The PDK used here is ASAP7 with modified .lib files: the timing, capacitance and power values were changed, while the .lef, .gds and wire RC files are unchanged. All results below are for the modified .lib, and differ from what the original PDK gives.

===== config.mk =====
export PLATFORM = asap7
export DESIGN_NAME = scnn_decompression_ips
export DESIGN_NICKNAME = d
export VERILOG_FILES = /design/src/rtl/scnn_comp_pkg.sv /design/src/rtl/scnn_decompression_ips.sv
export SDC_FILE = /design/constraint.sdc
export NUM_CORES = 1
export LEC_CHECK = 0
export BUFFER_PORTS_ARGS = -buffer_cell BUFx4_ASAP7_75t_R
export CAP_MARGIN = 20
export CORE_AREA = 1 1 19.9 18.2
export CORNER = WC
export CTS_CLUSTER_DIAMETER = 5
export DETAILED_ROUTE_END_ITERATION = 16
export DIE_AREA = 0 0 20.9 19.2
export GPL_ROUTABILITY_DRIVEN = 1
export PLACE_DENSITY = 0.75
export SLEW_MARGIN = 10
export SYNTH_ARGS = -nofsm -noshare
export SYNTH_HDL_FRONTEND = slang
export SYNTH_SLANG_ARGS = --single-unit
export TNS_END_PERCENT = 50
export WC_NLDM_LIB_FILES = /design/modified/asap7sc7p5t_AO_RVT_SS_nldm_211120.lib /design/modified/asap7sc7p5t_INVBUF_RVT_SS_nldm_220122.lib /design/modified/asap7sc7p5t_OA_RVT_SS_nldm_211120.lib /design/modified/asap7sc7p5t_SIMPLE_RVT_SS_nldm_211120.lib /design/modified/asap7sc7p5t_SEQ_RVT_SS_nldm_220123.lib

===== constraint.sdc =====
# times in ps, capacitances in fF
create_clock -name clk -period 480 [get_ports clk]
set_input_delay 48 -clock clk [delete_from_list [all_inputs] [get_ports clk]]
set_output_delay 48 -clock clk [all_outputs]
set_load 2 [all_outputs]

===== src/rtl/scnn_comp_pkg.sv =====
// Shared types and sizes for the SCNN zero-run compressor/decompressor pair.
// Both ends import this package so their vector geometry always agrees.
package scnn_comp_pkg;

    localparam int DATA_W  = 16;
    localparam int VEC_LEN = 16;
    localparam int IDX_W   = 5;
    localparam int CNT_W   = 5;

    typedef logic [DATA_W-1:0] elem_t;
    typedef elem_t [VEC_LEN-1:0] dvec_t;

    typedef enum logic {FILL, EMIT} dec_state_t;

endpackage


===== src/rtl/scnn_decompression_ips.sv =====
// Streaming zero-run decoder: collects (value, preceding-zero-run) entries into a
// dense vector and hands the whole vector out with a write count and an overflow flag.
module scnn_decompression_ips
    import scnn_comp_pkg::*;
(
    input  logic                        clk,
    input  logic                        reset,
    input  logic                        in_valid,
    output logic                        in_ready,
    input  logic [DATA_W-1:0]           in_data,
    input  logic [IDX_W-1:0]            in_zrun,
    input  logic                        in_last,
    output logic                        out_valid,
    input  logic                        out_ready,
    output logic [VEC_LEN*DATA_W-1:0]   out_vec,
    output logic [CNT_W-1:0]            out_nnz,
    output logic                        out_err
);

    localparam int SLOT_W = $clog2(VEC_LEN);

    dec_state_t        state_q;
    logic [IDX_W:0]    pos_q;
    logic [CNT_W-1:0]  nnz_q;
    logic              err_q;
    dvec_t             vec_q;

    logic [IDX_W:0]    tgt;
    logic              drop;

    // One extra bit on the target keeps pos+zrun from wrapping back into range.
    always_comb begin
        tgt  = pos_q + {1'b0, in_zrun};
        drop = (tgt >= (IDX_W+1)'(VEC_LEN));
    end

    always_ff @(posedge clk) begin
        if (reset) begin
            state_q <= FILL;
            pos_q   <= '0;
            nnz_q   <= '0;
            err_q   <= 1'b0;
            vec_q   <= '0;
        end else begin
            case (state_q)
                FILL: begin
                    if (in_valid) begin
                        if (drop) begin
                            err_q <= 1'b1;
                        end else begin
                            vec_q[tgt[SLOT_W-1:0]] <= in_data;
                            pos_q <= tgt + (IDX_W+1)'(1);
                            nnz_q <= nnz_q + CNT_W'(1);
                        end
                        if (in_last) begin
                            state_q <= EMIT;
                        end
                    end
                end
                EMIT: begin
                    // Clearing here means unwritten slots of the next frame read as zero.
                    if (out_ready) begin
                        state_q <= FILL;
                        pos_q   <= '0;
                        nnz_q   <= '0;
                        err_q   <= 1'b0;
                        vec_q   <= '0;
                    end
                end
                default: state_q <= FILL;
            endcase
        end
    end

    assign in_ready  = (state_q == FILL);
    assign out_valid = (state_q == EMIT);
    assign out_vec   = vec_q;
    assign out_nnz   = nnz_q;
    assign out_err   = err_q;

endmodule

===== asap7_excerpts/config.mk =====
# Some lines of asap7/config.mk
# A value set with ?= is a default, which the design's own settings replace.
export DONT_USE_CELLS          = *x1p*_ASAP7* *xp*_ASAP7*
export DONT_USE_CELLS          += SDF* ICG*
export IO_PLACER_H             ?= M4
export IO_PLACER_V             ?= M5
export MIN_ROUTING_LAYER       ?= M2
export MIN_CLK_ROUTING_LAYER   ?= M4
export MAX_ROUTING_LAYER       ?= M7

===== asap7_excerpts/tech.lef =====
# Some lines of asap7/lef/asap7_tech_1x_201209.lef
LAYER M2
  TYPE ROUTING ;
  DIRECTION HORIZONTAL ;
  WIDTH 0.018 ;
  PITCH 0.045 0.036 ;
END M2
LAYER M3
  TYPE ROUTING ;
  DIRECTION VERTICAL ;
  PITCH 0.036 ;
  WIDTH 0.018 ;
END M3
LAYER M4
  TYPE ROUTING ;
  DIRECTION HORIZONTAL ;
  PITCH 0.048 ;
  WIDTH 0.024 ;
END M4
LAYER M5
  TYPE ROUTING ;
  DIRECTION VERTICAL ;
  PITCH 0.048 ;
  WIDTH 0.024 ;
END M5
LAYER M6
  TYPE ROUTING ;
  DIRECTION HORIZONTAL ;
  PITCH 0.064 ;
  WIDTH 0.032 ;
END M6
LAYER M7
  TYPE ROUTING ;
  DIRECTION VERTICAL ;
  PITCH 0.064 ;
  WIDTH 0.032 ;
  TYPE ROUTING ;
  DIRECTION VERTICAL ;
END M7
# Some lines of asap7/lef/asap7sc7p5t_28_R_1x_220121a.lef
SITE asap7sc7p5t
  CLASS CORE ;
  SIZE 0.054 BY 0.270 ;
END asap7sc7p5t

===== asap7_excerpts/setRC.tcl =====
# Some lines of asap7/setRC.tcl
# kohm/um and fF/um, for estimates until the routed wires are extracted.
set_layer_rc -layer M2 -resistance 4.62311E-02 -capacitance 1.84542E-01
set_layer_rc -layer M3 -resistance 3.63251E-02 -capacitance 1.53955E-01
set_layer_rc -layer M4 -resistance 2.03083E-02 -capacitance 1.89434E-01
set_layer_rc -layer M5 -resistance 1.93005E-02 -capacitance 1.71593E-01
set_layer_rc -layer M6 -resistance 1.18619E-02 -capacitance 1.76146E-01
set_layer_rc -layer M7 -resistance 1.25311E-02 -capacitance 1.47030E-01
set_wire_rc -signal -resistance 3.23151E-02 -capacitance 1.73323E-01
set_wire_rc -clock -resistance 5.13971E-02 -capacitance 1.44549E-01

===== asap7_excerpts/modified/cells.lib =====
/* modified .lib: these are not the original PDK's values */
/* Excerpt of the modified library that the flow read. It holds, for a selection of cell families,
   the type with the most total area after synthesis of run 1. It also covers part of the worst
   setup path after layout of run 1. Delay tables are given for some arcs of that path, cut to the
   rows and columns near its slews and loads. Where several tables fit an arc's edges, the slowest
   sets its delay; tables that set no delay on this path are left out. Further tables are examples,
   with their first few index points only. Units and nominal conditions, the same in each file, are
   given once. Other cells, attributes and tables are omitted. */
/* /design/modified/asap7sc7p5t_AO_RVT_SS_nldm_211120.lib (modified) */
library (asap7sc7p5t_AO_RVT_SS_nldm_211120) {
  delay_model : table_lookup;
  capacitive_load_unit (1,ff);
  leakage_power_unit : "1pW";
  time_unit : "1ps";
  voltage_unit : "1V";
  nom_voltage : 0.63;
  lu_table_template (delay_template_7x7_x1) {
    variable_1 : input_net_transition;
    variable_2 : total_output_net_capacitance;
  }
  cell (AO21x1_ASAP7_75t_R) {
    area : 0.08748;
    leakage_power () {
      value : 2185.93;
    }
    pin (Y) {
      direction : output;
      function : "(A1 * A2) + (B)";
    }
    pin (A1) {
      direction : input;
      capacitance : 0.607117;
    }
    pin (A2) {
      direction : input;
      capacitance : 0.623337;
    }
    pin (B) {
      direction : input;
      capacitance : 0.624386;
    }
  }
  cell (AO221x2_ASAP7_75t_R) {
    area : 0.16038;
    pin (Y) {
      direction : output;
      function : "(A1 * A2) + (B1 * B2) + (C)";
      timing () {
        related_pin : "B1";
        timing_sense : positive_unate;
        timing_type : combinational;
        when : "(A1 * !A2 * B2 * !C)";
        cell_fall (delay_template_7x7_x1) {
          index_1 ("5, 10, 20");
          index_2 ("2.88, 5.76, 11.52");
          values ( \
            "44.8191, 52.5661, 65.4171", \
            "45.6977, 53.4989, 66.3454", \
            "47.4423, 55.2383, 68.0829" \
          );
        }
      }
    }
    pin (A1) {
      direction : input;
      capacitance : 0.515056;
    }
    pin (A2) {
      direction : input;
      capacitance : 0.477394;
    }
    pin (B1) {
      direction : input;
      capacitance : 0.570607;
    }
    pin (B2) {
      direction : input;
      capacitance : 0.531694;
    }
    pin (C) {
      direction : input;
      capacitance : 0.528418;
    }
  }
}
/* /design/modified/asap7sc7p5t_INVBUF_RVT_SS_nldm_220122.lib (modified) */
library (asap7sc7p5t_INVBUF_RVT_SS_nldm_211120) {
  lu_table_template (delay_template_7x7_x1) {
    variable_1 : input_net_transition;
    variable_2 : total_output_net_capacitance;
  }
  power_lut_template (power_template_7x7_x1) {
    variable_1 : input_transition_time;
    variable_2 : total_output_net_capacitance;
  }
  cell (BUFx6f_ASAP7_75t_R) {
    area : 0.1458;
    leakage_power () {
      value : 5148.52;
    }
    pin (Y) {
      direction : output;
      function : "A";
      timing () {
        related_pin : "A";
        timing_sense : positive_unate;
        timing_type : combinational;
        cell_fall (delay_template_7x7_x1) {
          index_1 ("10, 20, 40");
          index_2 ("5.76, 11.52, 23.04");
          values ( \
            "18.3316, 21.9052, 28.3082", \
            "20.6032, 24.2164, 30.6133", \
            "25.0216, 28.6158, 34.9899" \
          );
        }
      }
    }
    pin (A) {
      direction : input;
      capacitance : 1.04089;
    }
  }
  cell (INVx1_ASAP7_75t_R) {
    area : 0.04374;
    leakage_power () {
      value : 905.162;
    }
    pin (Y) {
      direction : output;
      function : "!A";
      timing () {
        related_pin : "A";
        timing_sense : negative_unate;
        timing_type : combinational;
        cell_fall (delay_template_7x7_x1) {
          index_1 ("10, 20, 40");
          index_2 ("1.44, 2.88, 5.76");
          values ( \
            "10.1062, 15.3835, 25.8068", \
            "12.9474, 18.194, 28.6645", \
            "17.6501, 23.9431, 34.4044" \
          );
        }
      }
      internal_power () {
        related_pin : "A";
        rise_power (power_template_7x7_x1) {
          index_1 ("5, 10, 20");
          index_2 ("0.72, 1.44, 2.88");
          values ( \
            "0.0728676, 0.0739925, 0.0747921", \
            "0.0707846, 0.0723879, 0.0733306", \
            "0.0683978, 0.0695063, 0.0706876" \
          );
        }
      }
    }
    pin (A) {
      direction : input;
      capacitance : 0.758183;
    }
  }
}
/* /design/modified/asap7sc7p5t_OA_RVT_SS_nldm_211120.lib (modified) */
library (asap7sc7p5t_OA_RVT_SS_nldm_211120) {
  lu_table_template (delay_template_7x7_x1) {
    variable_1 : input_net_transition;
    variable_2 : total_output_net_capacitance;
  }
  power_lut_template (power_template_7x7_x1) {
    variable_1 : input_transition_time;
    variable_2 : total_output_net_capacitance;
  }
  cell (OAI22x1_ASAP7_75t_R) {
    area : 0.1458;
    leakage_power () {
      value : 1662.3;
    }
    pin (Y) {
      direction : output;
      function : "(!A1 * !A2) + (!B1 * !B2)";
      timing () {
        related_pin : "B1";
        timing_sense : negative_unate;
        timing_type : combinational;
        when : "(A1 * A2 * !B2)";
        cell_rise (delay_template_7x7_x1) {
          index_1 ("40, 80, 160");
          index_2 ("0.72, 1.44");
          values ( \
            "24.5659, 29.4511", \
            "30.5353, 36.4346", \
            "38.4814, 45.8995" \
          );
        }
      }
      internal_power () {
        related_pin : "B2";
        when : "(!A1 * A2 * !B1)";
        rise_power (power_template_7x7_x1) {
          index_1 ("5, 10, 20");
          index_2 ("0.72, 1.44");
          values ( \
            "0.337889, 0.33896", \
            "0.333769, 0.334316", \
            "0.330324, 0.329157" \
          );
        }
      }
    }
    pin (A1) {
      direction : input;
      capacitance : 1.16392;
    }
    pin (A2) {
      direction : input;
      capacitance : 1.32725;
    }
    pin (B1) {
      direction : input;
      capacitance : 1.06221;
    }
    pin (B2) {
      direction : input;
      capacitance : 1.22539;
    }
  }
}
/* /design/modified/asap7sc7p5t_SIMPLE_RVT_SS_nldm_211120.lib (modified) */
library (asap7sc7p5t_SIMPLE_RVT_SS_nldm_211120) {
  lu_table_template (delay_template_7x7_x1) {
    variable_1 : input_net_transition;
    variable_2 : total_output_net_capacitance;
  }
  cell (AND3x1_ASAP7_75t_R) {
    area : 0.08748;
    leakage_power () {
      value : 934.836;
    }
    pin (Y) {
      direction : output;
      function : "(A * B * C)";
      timing () {
        related_pin : "A";
        timing_sense : positive_unate;
        timing_type : combinational;
        cell_rise (delay_template_7x7_x1) {
          index_1 ("5, 10, 20");
          index_2 ("0.72, 1.44");
          values ( \
            "19.7414, 23.3327", \
            "20.4866, 24.0567", \
            "22.1947, 25.7753" \
          );
        }
      }
    }
    pin (A) {
      direction : input;
      capacitance : 0.565128;
    }
    pin (B) {
      direction : input;
      capacitance : 0.526467;
    }
    pin (C) {
      direction : input;
      capacitance : 0.525653;
    }
  }
  cell (FAx1_ASAP7_75t_R) {
    area : 0.20412;
    leakage_power () {
      value : 3650.07;
    }
    pin (CON) {
      direction : output;
      function : "(!A * !B) + (!A * !CI) + (!B * !CI)";
      timing () {
        related_pin : "CI";
        timing_sense : negative_unate;
        timing_type : combinational;
        when : "(A * !B)";
        cell_fall (delay_template_7x7_x1) {
          index_1 ("40, 80");
          index_2 ("1.44, 2.88");
          values ( \
            "26.7809, 35.6024", \
            "35.3224, 45.5489" \
          );
        }
      }
    }
    pin (SN) {
      direction : output;
      function : "(A * B * !CI) + (A * !B * CI) + (!A * B * CI) + (!A * !B * !CI)";
    }
    pin (A) {
      direction : input;
      capacitance : 1.81593;
    }
    pin (B) {
      direction : input;
      capacitance : 1.98695;
    }
    pin (CI) {
      direction : input;
      capacitance : 1.50779;
    }
  }
  cell (NAND2x2_ASAP7_75t_R) {
    area : 0.1458;
    leakage_power () {
      value : 2182.58;
    }
    pin (Y) {
      direction : output;
      function : "(!A) + (!B)";
    }
    pin (A) {
      direction : input;
      capacitance : 1.79122;
    }
    pin (B) {
      direction : input;
      capacitance : 1.91095;
    }
  }
  cell (NAND3x2_ASAP7_75t_R) {
    area : 0.2916;
    pin (Y) {
      direction : output;
      function : "(!A) + (!B) + (!C)";
      timing () {
        related_pin : "C";
        timing_sense : negative_unate;
        timing_type : combinational;
        cell_rise (delay_template_7x7_x1) {
          index_1 ("20, 40");
          index_2 ("1.44, 2.88");
          values ( \
            "26.2247, 31.3312", \
            "33.7979, 38.7744" \
          );
        }
      }
    }
    pin (A) {
      direction : input;
      capacitance : 2.46724;
    }
    pin (B) {
      direction : input;
      capacitance : 2.40927;
    }
    pin (C) {
      direction : input;
      capacitance : 2.20627;
    }
  }
  cell (NOR2x1_ASAP7_75t_R) {
    area : 0.08748;
    leakage_power () {
      value : 1758.29;
    }
    pin (Y) {
      direction : output;
      function : "(!A * !B)";
      timing () {
        related_pin : "A";
        timing_sense : negative_unate;
        timing_type : combinational;
        cell_rise (delay_template_7x7_x1) {
          index_1 ("5, 10, 20");
          index_2 ("0.72, 1.44, 2.88");
          values ( \
            "8.50627, 11.3428, 16.954", \
            "9.50185, 12.3595, 17.9937", \
            "11.2253, 14.1043, 19.7728" \
          );
        }
      }
    }
    pin (A) {
      direction : input;
      capacitance : 1.02482;
    }
    pin (B) {
      direction : input;
      capacitance : 1.04166;
    }
  }
  cell (OR2x2_ASAP7_75t_R) {
    area : 0.08748;
    leakage_power () {
      value : 2118.59;
    }
    pin (Y) {
      direction : output;
      function : "(A) + (B)";
      timing () {
        related_pin : "B";
        timing_sense : positive_unate;
        timing_type : combinational;
        cell_fall (delay_template_7x7_x1) {
          index_1 ("40, 80, 160");
          index_2 ("1.44, 2.88");
          values ( \
            "34.6779, 38.6764", \
            "42.2972, 46.4747", \
            "52.3676, 56.7807" \
          );
        }
      }
    }
    pin (A) {
      direction : input;
      capacitance : 0.581832;
    }
    pin (B) {
      direction : input;
      capacitance : 0.59879;
    }
  }
  cell (XNOR2x2_ASAP7_75t_R) {
    area : 0.16038;
    leakage_power () {
      value : 3706.35;
    }
    pin (Y) {
      direction : output;
      function : "(A * B) + (!A * !B)";
      timing () {
        related_pin : "A";
        timing_sense : positive_unate;
        timing_type : combinational;
        when : "B";
        cell_rise (delay_template_7x7_x1) {
          index_1 ("5, 10");
          index_2 ("1.44, 2.88, 5.76");
          values ( \
            "23.8472, 28.2482, 35.8523", \
            "24.8368, 29.2394, 36.8443" \
          );
        }
      }
    }
    pin (A) {
      direction : input;
      capacitance : 0.830016;
    }
    pin (B) {
      direction : input;
      capacitance : 0.790088;
    }
  }
}
/* /design/modified/asap7sc7p5t_SEQ_RVT_SS_nldm_220123.lib (modified) */
library (asap7sc7p5t_SEQ_RVT_SS_nldm_220123) {
  lu_table_template (delay_template_7x7) {
    variable_1 : input_net_transition;
    variable_2 : total_output_net_capacitance;
  }
  power_lut_template (passive_power_template_7x1) {
    variable_1 : input_transition_time;
  }
  cell (DFFHQNx1_ASAP7_75t_R) {
    area : 0.2916;
    leakage_power () {
      value : 2361.18;
    }
    pin (QN) {
      direction : output;
      function : "IQN";
      timing () {
        related_pin : "CLK";
        timing_sense : non_unate;
        timing_type : rising_edge;
        cell_rise (delay_template_7x7) {
          index_1 ("10, 20, 40");
          index_2 ("0.72, 1.44");
          values ( \
            "40.2993, 44.6518", \
            "42.397, 46.7467", \
            "46.2723, 50.6217" \
          );
        }
      }
    }
    pin (CLK) {
      direction : input;
      capacitance : 0.451104;
      internal_power () {
        when : "(!D * !QN)";
        fall_power (passive_power_template_7x1) {
          index_1 ("5, 10");
          values ( \
            "0.455815, 0.453691" \
          );
        }
      }
    }
    pin (D) {
      direction : input;
      capacitance : 0.529973;
    }
    ff (IQN,IQNN) {
      clocked_on : "CLK";
      next_state : "!D";
    }
  }
}

Results with the modified .lib:
### Word-level counts from Yosys, hierarchy flattened

Index checks and enable logic that the tools add are counted.

* logic and storage cells: 57
* flip-flop bits (word level): 269
* output and inout port bits: 264
* input bits: 26

* $lt $le $gt $ge: 3
* reductions and logical operators: 3
* $add $sub $neg: 3
* eq/ne operators: 4
* muxes and demuxes: 23
* bitwise gates (word level): 1

Operators by type and width (number)
* 256-bit 2-to-1 mux: 3
* 256-bit one-hot mux with 2 select lines: 1
* 256-bit bitwise mux: 1
* 16-bit demux with 4-bit select: 1
* 6-bit 2-to-1 mux: 3
* 16-bit 2-to-1 mux: 1
* 5-bit 2-to-1 mux: 3
* 6-bit one-hot mux with 2 select lines: 1
* 5-bit one-hot mux with 2 select lines: 1
* 6-bit by 1-bit adder with 6-bit output (second input constant): 1
* 6-bit by 5-bit adder with 6-bit output: 1
* 6-bit by 5-bit greater-or-equal comparator with 1-bit output (second input constant): 1
* 1-bit 2-to-1 mux: 6
* 2-bit inequality test (second input constant): 3
* 3-bit AND reduction: 2
* 5-bit by 1-bit adder with 5-bit output (second input constant): 1
* 4-bit by 5-bit < comparator with 1-bit output (second input constant): 1
* 4-bit by 1-bit greater-or-equal comparator with 1-bit output (second input constant): 1
* 1-bit one-hot mux with 2 select lines: 2
* 2-bit by 1-bit inequality test with 1-bit output (second input constant): 1
* 1-bit logical AND: 1
* 1-bit NOT: 1

### Logic depth before layout (Yosys ltp)

Gate-level depths: netlist of run 1.

* word-level depth: 9
* mapped depth: 13
* depth with buffers taken out: 10

### Worst setup path after synthesis of run 1

OpenSTA, ideal clock, no wires.

* path kind: register to register
* start: register pos_q[0]
* end: register vec_q (netlist bit out_vec[86])
* arrival: 425.0 ps
* cell stages (with the launch flop): 14
* slack: 38.0 ps
* buffers on the path: 3
* data required time: 463.0 ps
* period minus slack after synthesis: 442.0 ps
* path through: DFFHQNx1 > INVx1 > NAND2x1 > FAx1 > OR2x2 > AO221x2 > NAND3x2 > AOI221x1 > AO211x2 > BUFx6f > OA22x2 > BUFx6f > BUFx12f > OAI22x1

* word-level cells in the longest chain between the ends: 9
* elaborated cells between the ends (all ways): 13
* classes of those cells: add/sub (1); order compare (3); eq/ne (1); mux (6); reduce/logical (2)

Ends and longest elaborated chain
* start, declared: RTL line scnn_decompression_ips.sv:23 `logic [IDX_W:0] pos_q;`
* start signal, assigned: RTL line scnn_decompression_ips.sv:52 `pos_q <= tgt + (IDX_W+1)'(1);`
* 6-bit by 5-bit adder with 6-bit output *: RTL line scnn_decompression_ips.sv:33 `tgt = pos_q + {1'b0, in_zrun};`
* 4-bit by 5-bit < comparator with 1-bit output (implied by the code) or 4-bit by 1-bit greater-or-equal comparator with 1-bit output (tied branches): RTL line scnn_decompression_ips.sv:51 `vec_q[tgt[SLOT_W-1:0]] <= in_data;`
* 1-bit logical AND (implied by the code): RTL line scnn_decompression_ips.sv:51
* 16-bit 2-to-1 mux (implied by the code): RTL line scnn_decompression_ips.sv:51
* 16-bit demux with 4-bit select: RTL line scnn_decompression_ips.sv:51
* 256-bit bitwise mux: RTL line scnn_decompression_ips.sv:51
* 256-bit 2-to-1 mux: RTL line scnn_decompression_ips.sv:48 `if (drop) begin`
* 256-bit 2-to-1 mux: RTL line scnn_decompression_ips.sv:47 `if (in_valid) begin`
* 256-bit one-hot mux with 2 select lines: RTL line scnn_decompression_ips.sv:45 `case (state_q)`
* end signal, assigned by index: RTL line scnn_decompression_ips.sv:51
* end, declared: RTL line scnn_decompression_ips.sv:26 `dvec_t vec_q;`

Mark *: on every way between the ends. The rest lies on a longest branch, timed or not. The select of a mux whose other input is x is not followed.
A chain may end at the register's enable or synchronous reset.

### Final worst setup path of run 1

* start: register pos_q[0]
* end: register vec_q (netlist bit out_vec[154])

Same word-level chain as after synthesis.

### The excerpt's cells in the synthesized netlist of run 1

Instances and area
* DFFHQNx1: number 269, area 78.440 um2
* OAI22x1: number 256, area 37.325 um2
* INVx1: number 292, area 12.772 um2
* BUFx6f: number 29, area 4.228 um2
* NAND2x2: number 12, area 1.750 um2
* OR2x2: number 18, area 1.575 um2
* AND3x1: number 16, area 1.400 um2
* XNOR2x2: number 8, area 1.283 um2
* NOR2x1: number 9, area 0.787 um2
* AO21x1: number 7, area 0.612 um2
* AO221x2: number 2, area 0.321 um2
* NAND3x2: number 1, area 0.292 um2
* FAx1: number 1, area 0.204 um2
* types not in the excerpt (23): number 148, area 17.467 um2
* all cells: number 1068, area 158.455 um2

### Worst setup path after layout of run 1, arc by arc

Extracted parasitics: loads include the wires, and delays are computed at the effective capacitance, not at the whole load.

* path kind: register to register
* clock arrival at the launching flip-flop: 80.2 ps

Arc by arc
* DFFHQNx1: pins CLK -> QN, edge in and out rise -> rise, wire delay to the input 0.0 ps, input slew 12.8 ps, fanout 2, load capacitance 1.41 fF, arc delay 45.0 ps
* INVx1: pins A -> Y, edge in and out rise -> fall, wire delay to the input 0.1 ps, input slew 21.8 ps, fanout 2, load capacitance 1.64 fF, arc delay 14.1 ps
* NAND2x1: pins A -> Y, edge in and out fall -> rise, wire delay to the input 0.1 ps, input slew 16.3 ps, fanout 2, load capacitance 2.54 fF, arc delay 31.3 ps
* FAx1: pins CI -> CON, edge in and out rise -> fall, wire delay to the input 0.1 ps, input slew 47.4 ps, fanout 3, load capacitance 2.01 fF, arc delay 31.9 ps
* OR2x2: pins B -> Y, edge in and out fall -> fall, wire delay to the input 0.1 ps, input slew 41.6 ps, fanout 1, load capacitance 0.60 fF, arc delay 32.6 ps
* AO221x2: pins B1 -> Y, edge in and out fall -> fall, wire delay to the input 0.0 ps, input slew 10.5 ps, fanout 2, load capacitance 2.90 fF, arc delay 45.7 ps
* NAND3x2: pins C -> Y, edge in and out fall -> rise, wire delay to the input 0.2 ps, input slew 23.9 ps, fanout 3, load capacitance 2.83 fF, arc delay 32.6 ps
* AOI221x1: pins B2 -> Y, edge in and out rise -> fall, wire delay to the input 0.1 ps, input slew 40.3 ps, fanout 2, load capacitance 2.36 fF, arc delay 32.5 ps
* AO211x2: pins B -> Y, edge in and out fall -> fall, wire delay to the input 0.2 ps, input slew 48.4 ps, fanout 1, load capacitance 1.13 fF, arc delay 33.9 ps
* BUFx6f: pins A -> Y, edge in and out fall -> fall, wire delay to the input 0.1 ps, input slew 11.9 ps, fanout 17, load capacitance 13.51 fF, arc delay 21.8 ps
* OA22x2: pins A2 -> Y, edge in and out fall -> fall, wire delay to the input 3.2 ps, input slew 23.2 ps, fanout 1, load capacitance 0.64 fF, arc delay 37.6 ps
* BUFx3: pins A -> Y, edge in and out fall -> fall, wire delay to the input 0.1 ps, input slew 17.3 ps, fanout 16, load capacitance 20.00 fF, arc delay 35.3 ps
* OAI22x1: pins B1 -> Y, edge in and out fall -> rise, wire delay to the input 9.5 ps, input slew 59.6 ps, fanout 1, load capacitance 0.76 fF, arc delay 27.8 ps

* arrival: 516.3 ps
* data required time: 542.7 ps
* slack: 26.4 ps

Results with the modified .lib:
==> results.json, run 1 <==
{
  "outcome": "finished clean",
  "start_util_pct": 49.4,
  "viasPerCell": 7.13,
  "grt_util_m3_pct": 21.2,
  "max_freq_mhz": 2200,
  "worst_pin_slew_ps": 216,
  "tritoncts": "built",
  "grt_use_total_pct": 11.2,
  "wl_m3_mm": 1.72,
  "grt-ovfl-total": 0,
  "ir_worst_vdd_mv": 2.64,
  "fin_ws_ps": 26.4,
  "hpwl_mm": 2.80,
  "root_buffer": "BUFx4",
  "yosys.area_share.simple_pct": 5.86,
  "cts_resized": 0,
  "use_m4_pct": 3.41,
  "worstPathRequired_ps": 543,
  "synth_fa_ha_area_share_pct": 0.212,
  "arrival_ps": 516,
  "num_io_pins": 290,
  "finalCriticalPeriod_ps": 454,
  "finalSetupViolations": 0,
  "top_usage_layer": "M2",
  "vias": 10755,
  "cts_num_sinks": 269,
  "grt_start_max_net_pins": 35,
  "synth_seq_cells": 269,
  "grt_pass1_vias": 9957,
  "seq_area_sq_um": 78.4,
  "use_m2_pct": 27.0,
  "rsz0062_at_grt": "no",
  "place_ws_ps": 6.36,
  "avgRoutedWirePerCell_um": 2.54,
  "finalNetCount": 1383,
  "nFillCells": 1609,
  "synth_fp_nets": 1095,
  "first_pass_iters": 4,
  "drive_above_1_share_pct": 35.7,
  "multiInputGateArea_sq_um": 54.6,
  "postSynthCellCount": 1068,
  "p_per_area_nw_per_um2": 6470,
  "cp_max_fo": 17,
  "cts_max_level": 2,
  "port_buffers": 289,
  "drc": 0,
  "path_clk_slew_ps": 13,
  "cap_violations": 0,
  "route.final.wire_length_mm": 3.83,
  "die_area_sq_um": 401,
  "core-area_sq_um": 321,
  "clock_latency_ps": 80,
  "postRouteAntennaNets": 0,
  "route.m4.wl_um": 421,
  "ys_seq_area_share_pct": 49.5,
  "startpoint_type": "register",
  "drtIter0Drc": 185,
  "core.rowCount": 63,
  "synth_compound_area_share_pct": 27.2,
  "syn_area_sq_um": 158,
  "slew_viol_final": 0,
  "cellLeakagePower_nw": 2730,
  "path_class": "reg2reg",
  "place_congestion": 0.569,
  "m2_length_mm": 1.48,
  "syn_to_final_growth_pct": 22.4,
  "slew_headroom_pct": 32.5,
  "synth_cell_type_count": 36,
  "cts_buffers": 37,
  "diodes": 0,
  "yosysWarnings": 1,
  "dieWidth_um": 20.9,
  "skew_ps": 4.08,
  "clockBufferDepth": 3,
  "tns_ps": 0,
  "die_h_um": 19.2,
  "hp-class": "in2reg",
  "yosys.area_share.xor_xnor_pct": 1.11,
  "crit_path_end_kind": "register",
  "syn_area_per_cell_sq_um": 0.148,
  "grt_pass1_wl_mm": 5.69,
  "period_share_pct": 94.5,
  "hold_violations": 0,
  "synth_comb_area_leader": "compound AO/OA/AOI/OAI gates"
}
-- cells in the mapped netlist --
cell type	number	area share, %
AND4x1	1	0.064
INVx1	292	8.1
AO221x2	2	0.20
NAND2x2	12	1.1
FAx1	1	0.13
OAI21x1	5	0.37
INVx2	2	0.074
AND2x2	10	0.55
OR5x1	7	0.52
AO32x1	1	0.074
BUFx2	26	1.2
OA22x2	12	1.1
OA21x2	11	0.71
BUFx6f	29	2.7
NAND3x2	1	0.18
DFFHQNx1	269	50
OR2x2	18	0.99
MAJx2	1	0.083
NAND2x1	10	0.55
OR3x1	7	0.39
AO211x2	1	0.15
AO21x1	7	0.39
AOI21x1	2	0.15
BUFx12f	15	2.5
AOI211x1	1	0.11
OA211x2	1	0.074
OAI22x1	256	24
AO222x2	1	0.11
OR4x1	2	0.13
XOR2x2	3	0.30
XNOR2x2	8	0.81
NOR2x1	9	0.50
AOI221x1	2	0.26
BUFx3	22	1.2
BUFx4f	5	0.37
AND3x1	16	0.88
-- critical path, stage by stage, from the launching register on --
cell      delay, ps
DFFHQNx1         45
INVx1            14
NAND2x1          31
FAx1             32
OR2x2            33
AO221x2          46
NAND3x2          33
AOI221x1         33
AO211x2          34
BUFx6f           22
OA22x2           38
BUFx3            35
OAI22x1          28
-- kinds of logic (layout without fill, tap and decap cells) --
family	count (synthesis)	after routing
adders and majority gates	2	2
DFF	269	269
buffers and inverters	391	705
xor gates and xnor gates	11	11
AOI/OAI and AO/OA	302	302
and+or+nand+nor	93	93
-- per-layer routing --
metal / vias up / share of wire [%]
M7: - / 0
M6: 0 / 0
M5: 0 / 5.3
M4: 225 / 11
M3: 751 / 45
M2: 5731 / 39
M1: 4048 / -
-- state kept, by name (all words and copies together), names as in the netlist --
name       count
out_valid      1
out_nnz        5
out_vec      256
pos_q          6
out_err        1
-- what timing repair did --
item,4_1_cts,5_1_grt
setup buffers,0,2
hold buffers,0,0
setup endpoints to repair,0,156
-- layout make-up --
class | count | share of cell area [%]
flip-flops and latches | 269 | 40.4
multi-input cells | 408 | 28.1
repair buffers | 346 | 18.4
inverters | 294 | 6.65
clock buffers | 56 | 4.14
well taps | 126 | 1.89
clock inverters | 9 | 0.308
-- path summary, 6_finish.rpt --
check | startpoint | end | slack [ps] | cells past startpoint
setup / recovery | pos_q[0]$_SDFFE_PP0P_ | out_vec[154]$_SDFFE_PP0P_ | 26 | 12
hold / removal | out_ready | out_valid$_SDFF_PP0_ | 15 | 3
setup reg to reg | pos_q[0]$_SDFFE_PP0P_ | out_vec[154]$_SDFFE_PP0P_ | 26 | 12
hold reg to reg | out_vec[66]$_SDFFE_PP0P_ | out_vec[66]$_SDFFE_PP0P_ | 49 | 1
-- cells in the final DEF, fill, tap and decap left out, types with 11 or more instances in the layout --
master    instances
BUFx6f           22
DFFHQNx1        269
INVx1           292
BUFx8            32
BUFx3            35
OR2x2            18
OA22x2           12
OA21x2           11
OAI22x1         256
NAND2x2          12
BUFx4           294
AND3x1           16
-- report_power, final --
part / switching (W) / total, W / internal [W] / leakage (nW)
Sequential: 0.0000126 / 0.000571 / 0.000558 / 508
Clock: 0.000191 / 0.000491 / 0.000300 / 141
Combinational: 0.000117 / 0.000192 / 0.0000735 / 2080
-- per-stage QoR --
stage               total power, W  utilization, %  cells  cell area [sq um]  hold WS, ps
finish                     0.00125            60.5   1508                194         15.4
global route               0.00128            60.5   1508                194         10.1
CTS                        0.00126            60.4   1506                194         13.0
detailed placement        0.000774            57.7   1441                185         48.9
global placement          0.000773            57.7   1441                185         48.7
floorplan                 0.000753               -   1068                158         47.5
No activity file was read; power rests on OpenSTA's default activity.
==> run 2, diff against run 1 <==
--- a/config.mk
+++ b/config.mk
@@ -13,6 +13,7 @@
 export DETAILED_ROUTE_END_ITERATION = 16
 export DIE_AREA = 0 0 20.9 19.2
 export GPL_ROUTABILITY_DRIVEN = 1
+export GPL_TIMING_DRIVEN = 0
 export PLACE_DENSITY = 0.75
 export SLEW_MARGIN = 10
 export SYNTH_ARGS = -nofsm -noshare
Results with the modified .lib:
==> run 2 against run 1 <==
Compared with the run above:
- worst hold slack lost 2.1 ps
- final cell count increased by 2.5%
- first-iteration DRC count grew 14%
- clock-buffer cell count down 5
- global-route usage fell by 0.22 points
- clock skew increased by 1.3 ps
- combinational power rose by 16%
- critical path type unchanged
==> results.json, run 2 (same netlist as run 1, synthesis figures left out) <==
{
  "crit_path_end_kind": "register",
  "wl_m3_mm": 1.66,
  "start_util_pct": 49.4,
  "drive_above_1_share_pct": 37.6,
  "cp_cell_sequence": "INVx1 -> NAND2x2 -> FAx1 -> OR2x2 -> AO221x2 -> AO21x2 -> AOI221x1 -> AOI21x1 -> BUFx6f -> BUFx3 -> OR2x2 -> BUFx3 -> BUFx6f -> OAI22x1",
  "route.m4.wl_um": 386,
  "die_area_sq_um": 401,
  "num_io_pins": 290,
  "route.final.wire_length_mm": 3.73,
  "cap_violations": 0,
  "tritoncts": "built",
  "crit_path_max_incr_delay_ps": 51,
  "root_buffer": "BUFx4",
  "grt_use_total_pct": 11.0,
  "skew_ps": 5.34,
  "place_congestion": 0.588,
  "core.rowCount": 63,
  "first_pass_iters": 4,
  "cp_max_fo": 10,
  "ir_worst_vdd_mv": 2.70,
  "grt_start_max_net_pins": 12,
  "worstPathRequired_ps": 547,
  "slowest_stage": "DFFHQNx1",
  "layout_common_cells": "BUFx4, INVx1, DFFHQNx1",
  "grt-ovfl-total": 0,
  "place_ws_ps": -10.7,
  "drtIter0Drc": 210,
  "p_per_area_nw_per_um2": 6340,
  "hpwl_mm": 2.82,
  "cellLeakagePower_nw": 2860,
  "avgRoutedWirePerCell_um": 2.41,
  "cts_max_level": 2,
  "outcome": "finished clean",
  "drc": 0,
  "startpoint_type": "register",
  "hp-class": "in2reg",
  "m2_length_mm": 1.49,
  "grt_pass1_vias": 9967,
  "arrival_ps": 534,
  "finalNonFillerCells": 1545,
  "hold_violations": 0,
  "critical_path.top_delay_family": "compound AO/OA/AOI/OAI gates",
  "syn_to_final_growth_pct": 26.3,
  "finalSetupViolations": 0,
  "path_clk_slew_ps": 14,
  "finalNetCount": 1425,
  "vias": 10824,
  "slew_headroom_pct": 70.2,
  "largest_reg_flops": 256,
  "grt_pass1_wl_mm": 5.60,
  "postRouteAntennaNets": 0,
  "clock_latency_ps": 82,
  "diodes": 0,
  "layout_commonest_cell": "BUFx4",
  "period_share_pct": 97.2,
  "clockBufferDepth": 3,
  "finalCriticalPeriod_ps": 467,
  "fin_ws_ps": 13.3,
  "port_buffers": 288,
  "viasPerCell": 7.01,
  "core-area_sq_um": 321,
  "max_freq_mhz": 2140,
  "cts_buffers": 37,
  "path_class": "reg2reg",
  "dieWidth_um": 20.9,
  "placedCellCount": 1482,
  "die_h_um": 19.2,
  "slew_viol_final": 0,
  "worst_pin_slew_ps": 95.3,
  "cts_num_sinks": 269,
  "path_buf_inv": 5
}
run 2: what timing repair did:
| action | CTS | global route |
|---|---|---|
| setup endpoints to repair | 150 | 151 |
| resized for setup | 1 | 1 |
| setup buffers | 1 | 2 |
| pin swaps | 0 | 2 |
| hold buffers | 0 | 0 |
run 2: worst register-to-register path: cells and delay by family, from the launching register on:
family	cells	stage delay, ps
AOI/OAI and AO/OA	5	161
buffers and inverters	5	123
and+or+nand+nor	3	89
DFF	1	51
adders and majority gates	1	28
run 2: metal layers:
layer / GRT usage [%] / share of wire [%]
M4: 3.77 / 10
M5: 3.12 / 5.0
M2: 26.8 / 40
M3: 20.4 / 45
M7: 0 / 0
M6: 0 / 0
run 2: power breakdown:
part           internal [W]  switching (W)  total [W]
Sequential         0.000558      0.0000120   0.000570
Clock              0.000285       0.000189   0.000475
Combinational     0.0000999       0.000121   0.000223
Total              0.000943       0.000323    0.00127
run 2: stage by stage:
| step | total power [W] | util, % | setup TNS [ps] | hold WS (ps) | instance area (sq um) |
|---|---|---|---|---|---|
| 6_report | 0.00127 | 62.4 | 0 | 13.3 | 200 |
| 5_1_grt | 0.00130 | 62.4 | -0.452 | 8.01 | 200 |
| 4_1_cts | 0.00127 | 62.4 | 0 | 10.0 | 200 |
| 3_5_place_dp | 0.000805 | 59.7 | -650 | 48.9 | 192 |
| 3_3_place_gp | 0.000804 | 59.7 | -6.33 | 48.6 | 192 |
| 2_1_floorplan | 0.000753 | - | 0 | 47.5 | 158 |
run 2: path summary, 6_finish.rpt:
| kind | startpoint | depth (start not counted) | slack [ps] | endpoint |
|---|---|---|---|---|
| max | pos_q[0]$_SDFFE_PP0P_ | 14 | 13 | out_vec[203]$_SDFFE_PP0P_ |
| min | out_ready | 3 | 13 | out_valid$_SDFF_PP0_ |
| max reg2reg | pos_q[0]$_SDFFE_PP0P_ | 14 | 13 | out_vec[203]$_SDFFE_PP0P_ |
| min reg2reg | out_vec[31]$_SDFFE_PP0P_ | 1 | 49 | out_vec[31]$_SDFFE_PP0P_ |
run 2: layout make-up:
cell class / count / area, sq um
Sequential cell: 269 / 78.4
Multi-Input combinational cell: 408 / 54.6
Buffer: 97 / 12.6
Timing Repair Buffer: 291 / 29.7
Clock buffer: 51 / 7.54
Tap cell: 126 / 3.67
Clock inverter: 9 / 0.642
Inverter: 294 / 12.9
Fill cell: 1644 / 120
==> run 3, diff against run 2 <==
--- a/config.mk
+++ b/config.mk
@@ -6,7 +6,7 @@
 export NUM_CORES = 1
 export LEC_CHECK = 0
 export BUFFER_PORTS_ARGS = -buffer_cell BUFx4_ASAP7_75t_R
-export CAP_MARGIN = 20
+export CAP_MARGIN = 10
 export CORE_AREA = 1 1 19.9 18.2
 export CORNER = WC
 export CTS_CLUSTER_DIAMETER = 5
==> constraint.sdc (replaced) <==
# times in ps, capacitances in fF
create_clock -name clk -period 565 [get_ports clk]
set_input_delay 56.5 -clock clk [delete_from_list [all_inputs] [get_ports clk]]
set_output_delay 56.5 -clock clk [all_outputs]
set_load 2 [all_outputs]
Results with the modified .lib:
==> run 3 against run 2 <==
Compared with the run above:
- combinational power decreased by 15%
- routed wire length barely moved
- worst hold slack better by 8.5 ps
- via count decreased by 0.60%
- clock power down 15%
- setup slack improved by 55 ps
- register-to-register slack gained 55 ps
- largest cell class unchanged
- sequential power is 15% lower
- sequential cell count did not move
==> results.json, run 3 (same netlist as run 1, synthesis figures left out) <==
{
  "clock_latency_ps": 82,
  "p_int_w": 0.000800,
  "slew_viol_final": 0,
  "crit-reg2reg-launch": "pos_q[0]$_SDFFE_PP0P_",
  "die_area_sq_um": 401,
  "rsz0062_at_grt": "no",
  "hold_violations": 0,
  "postCtsSetupBuffers": 0,
  "cap_violations": 0,
  "cp_max_fo": 10,
  "core.rowCount": 63,
  "grt_pass1_wl_mm": 5.60,
  "switching_share_pct": 25.4,
  "skew_ps": 5.51,
  "p_switching_w": 0.000273,
  "hpwl_mm": 2.82,
  "cts_hold_buf": 0,
  "hp-class": "in2reg",
  "clockBufferDepth": 3,
  "path_class": "reg2reg",
  "drc": 0,
  "cp_cell_sequence": "INVx1 -> NAND2x1 -> FAx1 -> OR2x2 -> AO221x2 -> NAND3x2 -> AOI221x1 -> AOI21x1 -> BUFx3 -> OR2x2 -> BUFx3 -> BUFx6f -> OAI22x1",
  "grt_use_total_pct": 11.0,
  "cellLeakagePower_nw": 2860,
  "critPathLaunch": "pos_q[0]$_SDFFE_PP0P_",
  "crit_end": "out_vec[199]$_SDFFE_PP0P_",
  "vias": 10759,
  "outcome": "finished clean",
  "worstPathRequired_ps": 640,
  "max_freq_mhz": 2010,
  "crit_path_max_incr_delay_ps": 57,
  "grt_start_max_net_pins": 12,
  "slew_headroom_pct": 70.2,
  "slowest_stage": "DFFHQNx1",
  "core-area_sq_um": 321,
  "timing.rr.end": "out_vec[199]$_SDFFE_PP0P_",
  "finalSetupViolations": 0,
  "p_per_area_nw_per_um2": 5390,
  "arrival_ps": 572,
  "route.final.wire_length_mm": 3.72,
  "start_util_pct": 49.4,
  "tritoncts": "built",
  "path_clk_slew_ps": 14,
  "place_congestion": 0.588,
  "period_share_pct": 88.0,
  "finalNetCount": 1422,
  "critical_path.top_delay_family": "compound AO/OA/AOI/OAI gates",
  "diodes": 0,
  "reg2reg_slack_ps": 68,
  "port_buffers": 288,
  "tns_ps": 0,
  "root_buffer": "BUFx4",
  "avgRoutedWirePerCell_um": 2.41,
  "first_pass_iters": 3,
  "worst_pin_slew_ps": 95.3,
  "viasPerCell": 6.98,
  "postRouteAntennaNets": 0,
  "nFillCells": 1646,
  "path_buf_inv": 4,
  "dieWidth_um": 20.9,
  "reg2reg_depth": 13,
  "grt_pass1_vias": 9966,
  "cts_max_level": 2,
  "cts_buffers": 37,
  "grt-ovfl-total": 0,
  "combPwrFrac_pct": 17.5,
  "seq_area_sq_um": 78.4,
  "clkPwrFrac_pct": 37.4,
  "die_h_um": 19.2,
  "drive_above_1_share_pct": 37.3,
  "cts_resized": 0,
  "finalCriticalPeriod_ps": 497,
  "ir_worst_vdd_mv": 2.30,
  "layout_common_cells": "BUFx4, INVx1, DFFHQNx1",
  "crit_cells": 13,
  "multiInputGateArea_sq_um": 54.6,
  "syn_to_final_growth_pct": 26.0,
  "drtIter0Drc": 213,
  "finalPower_w": 0.00108,
  "startpoint_type": "register",
  "layout_commonest_cell": "BUFx4",
  "seqPwrFrac_pct": 45.0,
  "num_io_pins": 290,
  "crit_path_end_kind": "register",
  "cts_num_sinks": 269,
  "largest_reg_flops": 256
}
## run 3: changes by cell type in the layout (fill, tap and decap cells not counted)
| cell | before | now |
|---|---|---|
| BUFx3 | 24 | 22 |
| AO21x1 | 6 | 7 |
| AO21x2 | 1 | 0 |
| BUFx6f | 30 | 29 |
| NAND2x1 | 9 | 10 |
| NAND2x2 | 13 | 12 |
## run 3: worst min path at each step
stage	from	endpoint	cells past startpoint
final	out_ready	out_valid$_SDFF_PP0_	3
after global routing	out_ready	out_valid$_SDFF_PP0_	3
after CTS	out_ready	out_valid$_SDFF_PP0_	3
after detailed placement	out_vec[15]$_SDFFE_PP0P_	out_vec[15]$_SDFFE_PP0P_	1
after global placement	out_vec[95]$_SDFFE_PP0P_	out_vec[95]$_SDFFE_PP0P_	1
after floorplan	out_vec[111]$_SDFFE_PP0P_	out_vec[111]$_SDFFE_PP0P_	1
## run 3: worst min-delay path: stages
cell and delay [ps]:
BUFx4 19, NOR2x1 7, OA21x2 31
## run 3: stage by stage
step | worst slack, ps | cells | hold WS (ps) | util, % | area (sq um)
after CTS | 68.9 | 1542 | 18.5 | 62.3 | 200
final | 67.8 | 1542 | 21.8 | 62.3 | 200
after global routing | 47.0 | 1542 | 16.5 | 62.3 | 200
after floorplan | 123 | 1068 | 47.5 | - | 158
after global placement | 81.1 | 1482 | 48.6 | 59.7 | 192
after detailed placement | 72.9 | 1482 | 48.9 | 59.7 | 192
## run 3: power groups by stage
stage | Sequential (W) | Combinational (W) | Clock [W]
final | 0.000485 | 0.000189 | 0.000403
after global routing | 0.000485 | 0.000195 | 0.000421
after CTS | 0.000485 | 0.000189 | 0.000405
after detailed placement | 0.000495 | 0.000189 | 0
after global placement | 0.000495 | 0.000188 | 0
after floorplan | 0.000494 | 0.000146 | 0
## run 3: metal layers
metal | track usage [%] | vias up | wire, um
M7 | 0 | - | 0
M6 | 0 | 0 | 0
M5 | 3.12 | 0 | 184
M4 | 3.77 | 208 | 391
M3 | 20.4 | 677 | 1660
M2 | 26.7 | 5753 | 1490
M1 | - | 4121 | -
## run 3: layout make-up
type	count	area share, %
clock buffer	51	3.77
inverter	294	6.45
timing repair buffer	288	14.7
buffer	97	6.29
sequential	269	39.3
clock inverter	9	0.321
multi-input combinational	408	27.3
tap	126	1.84
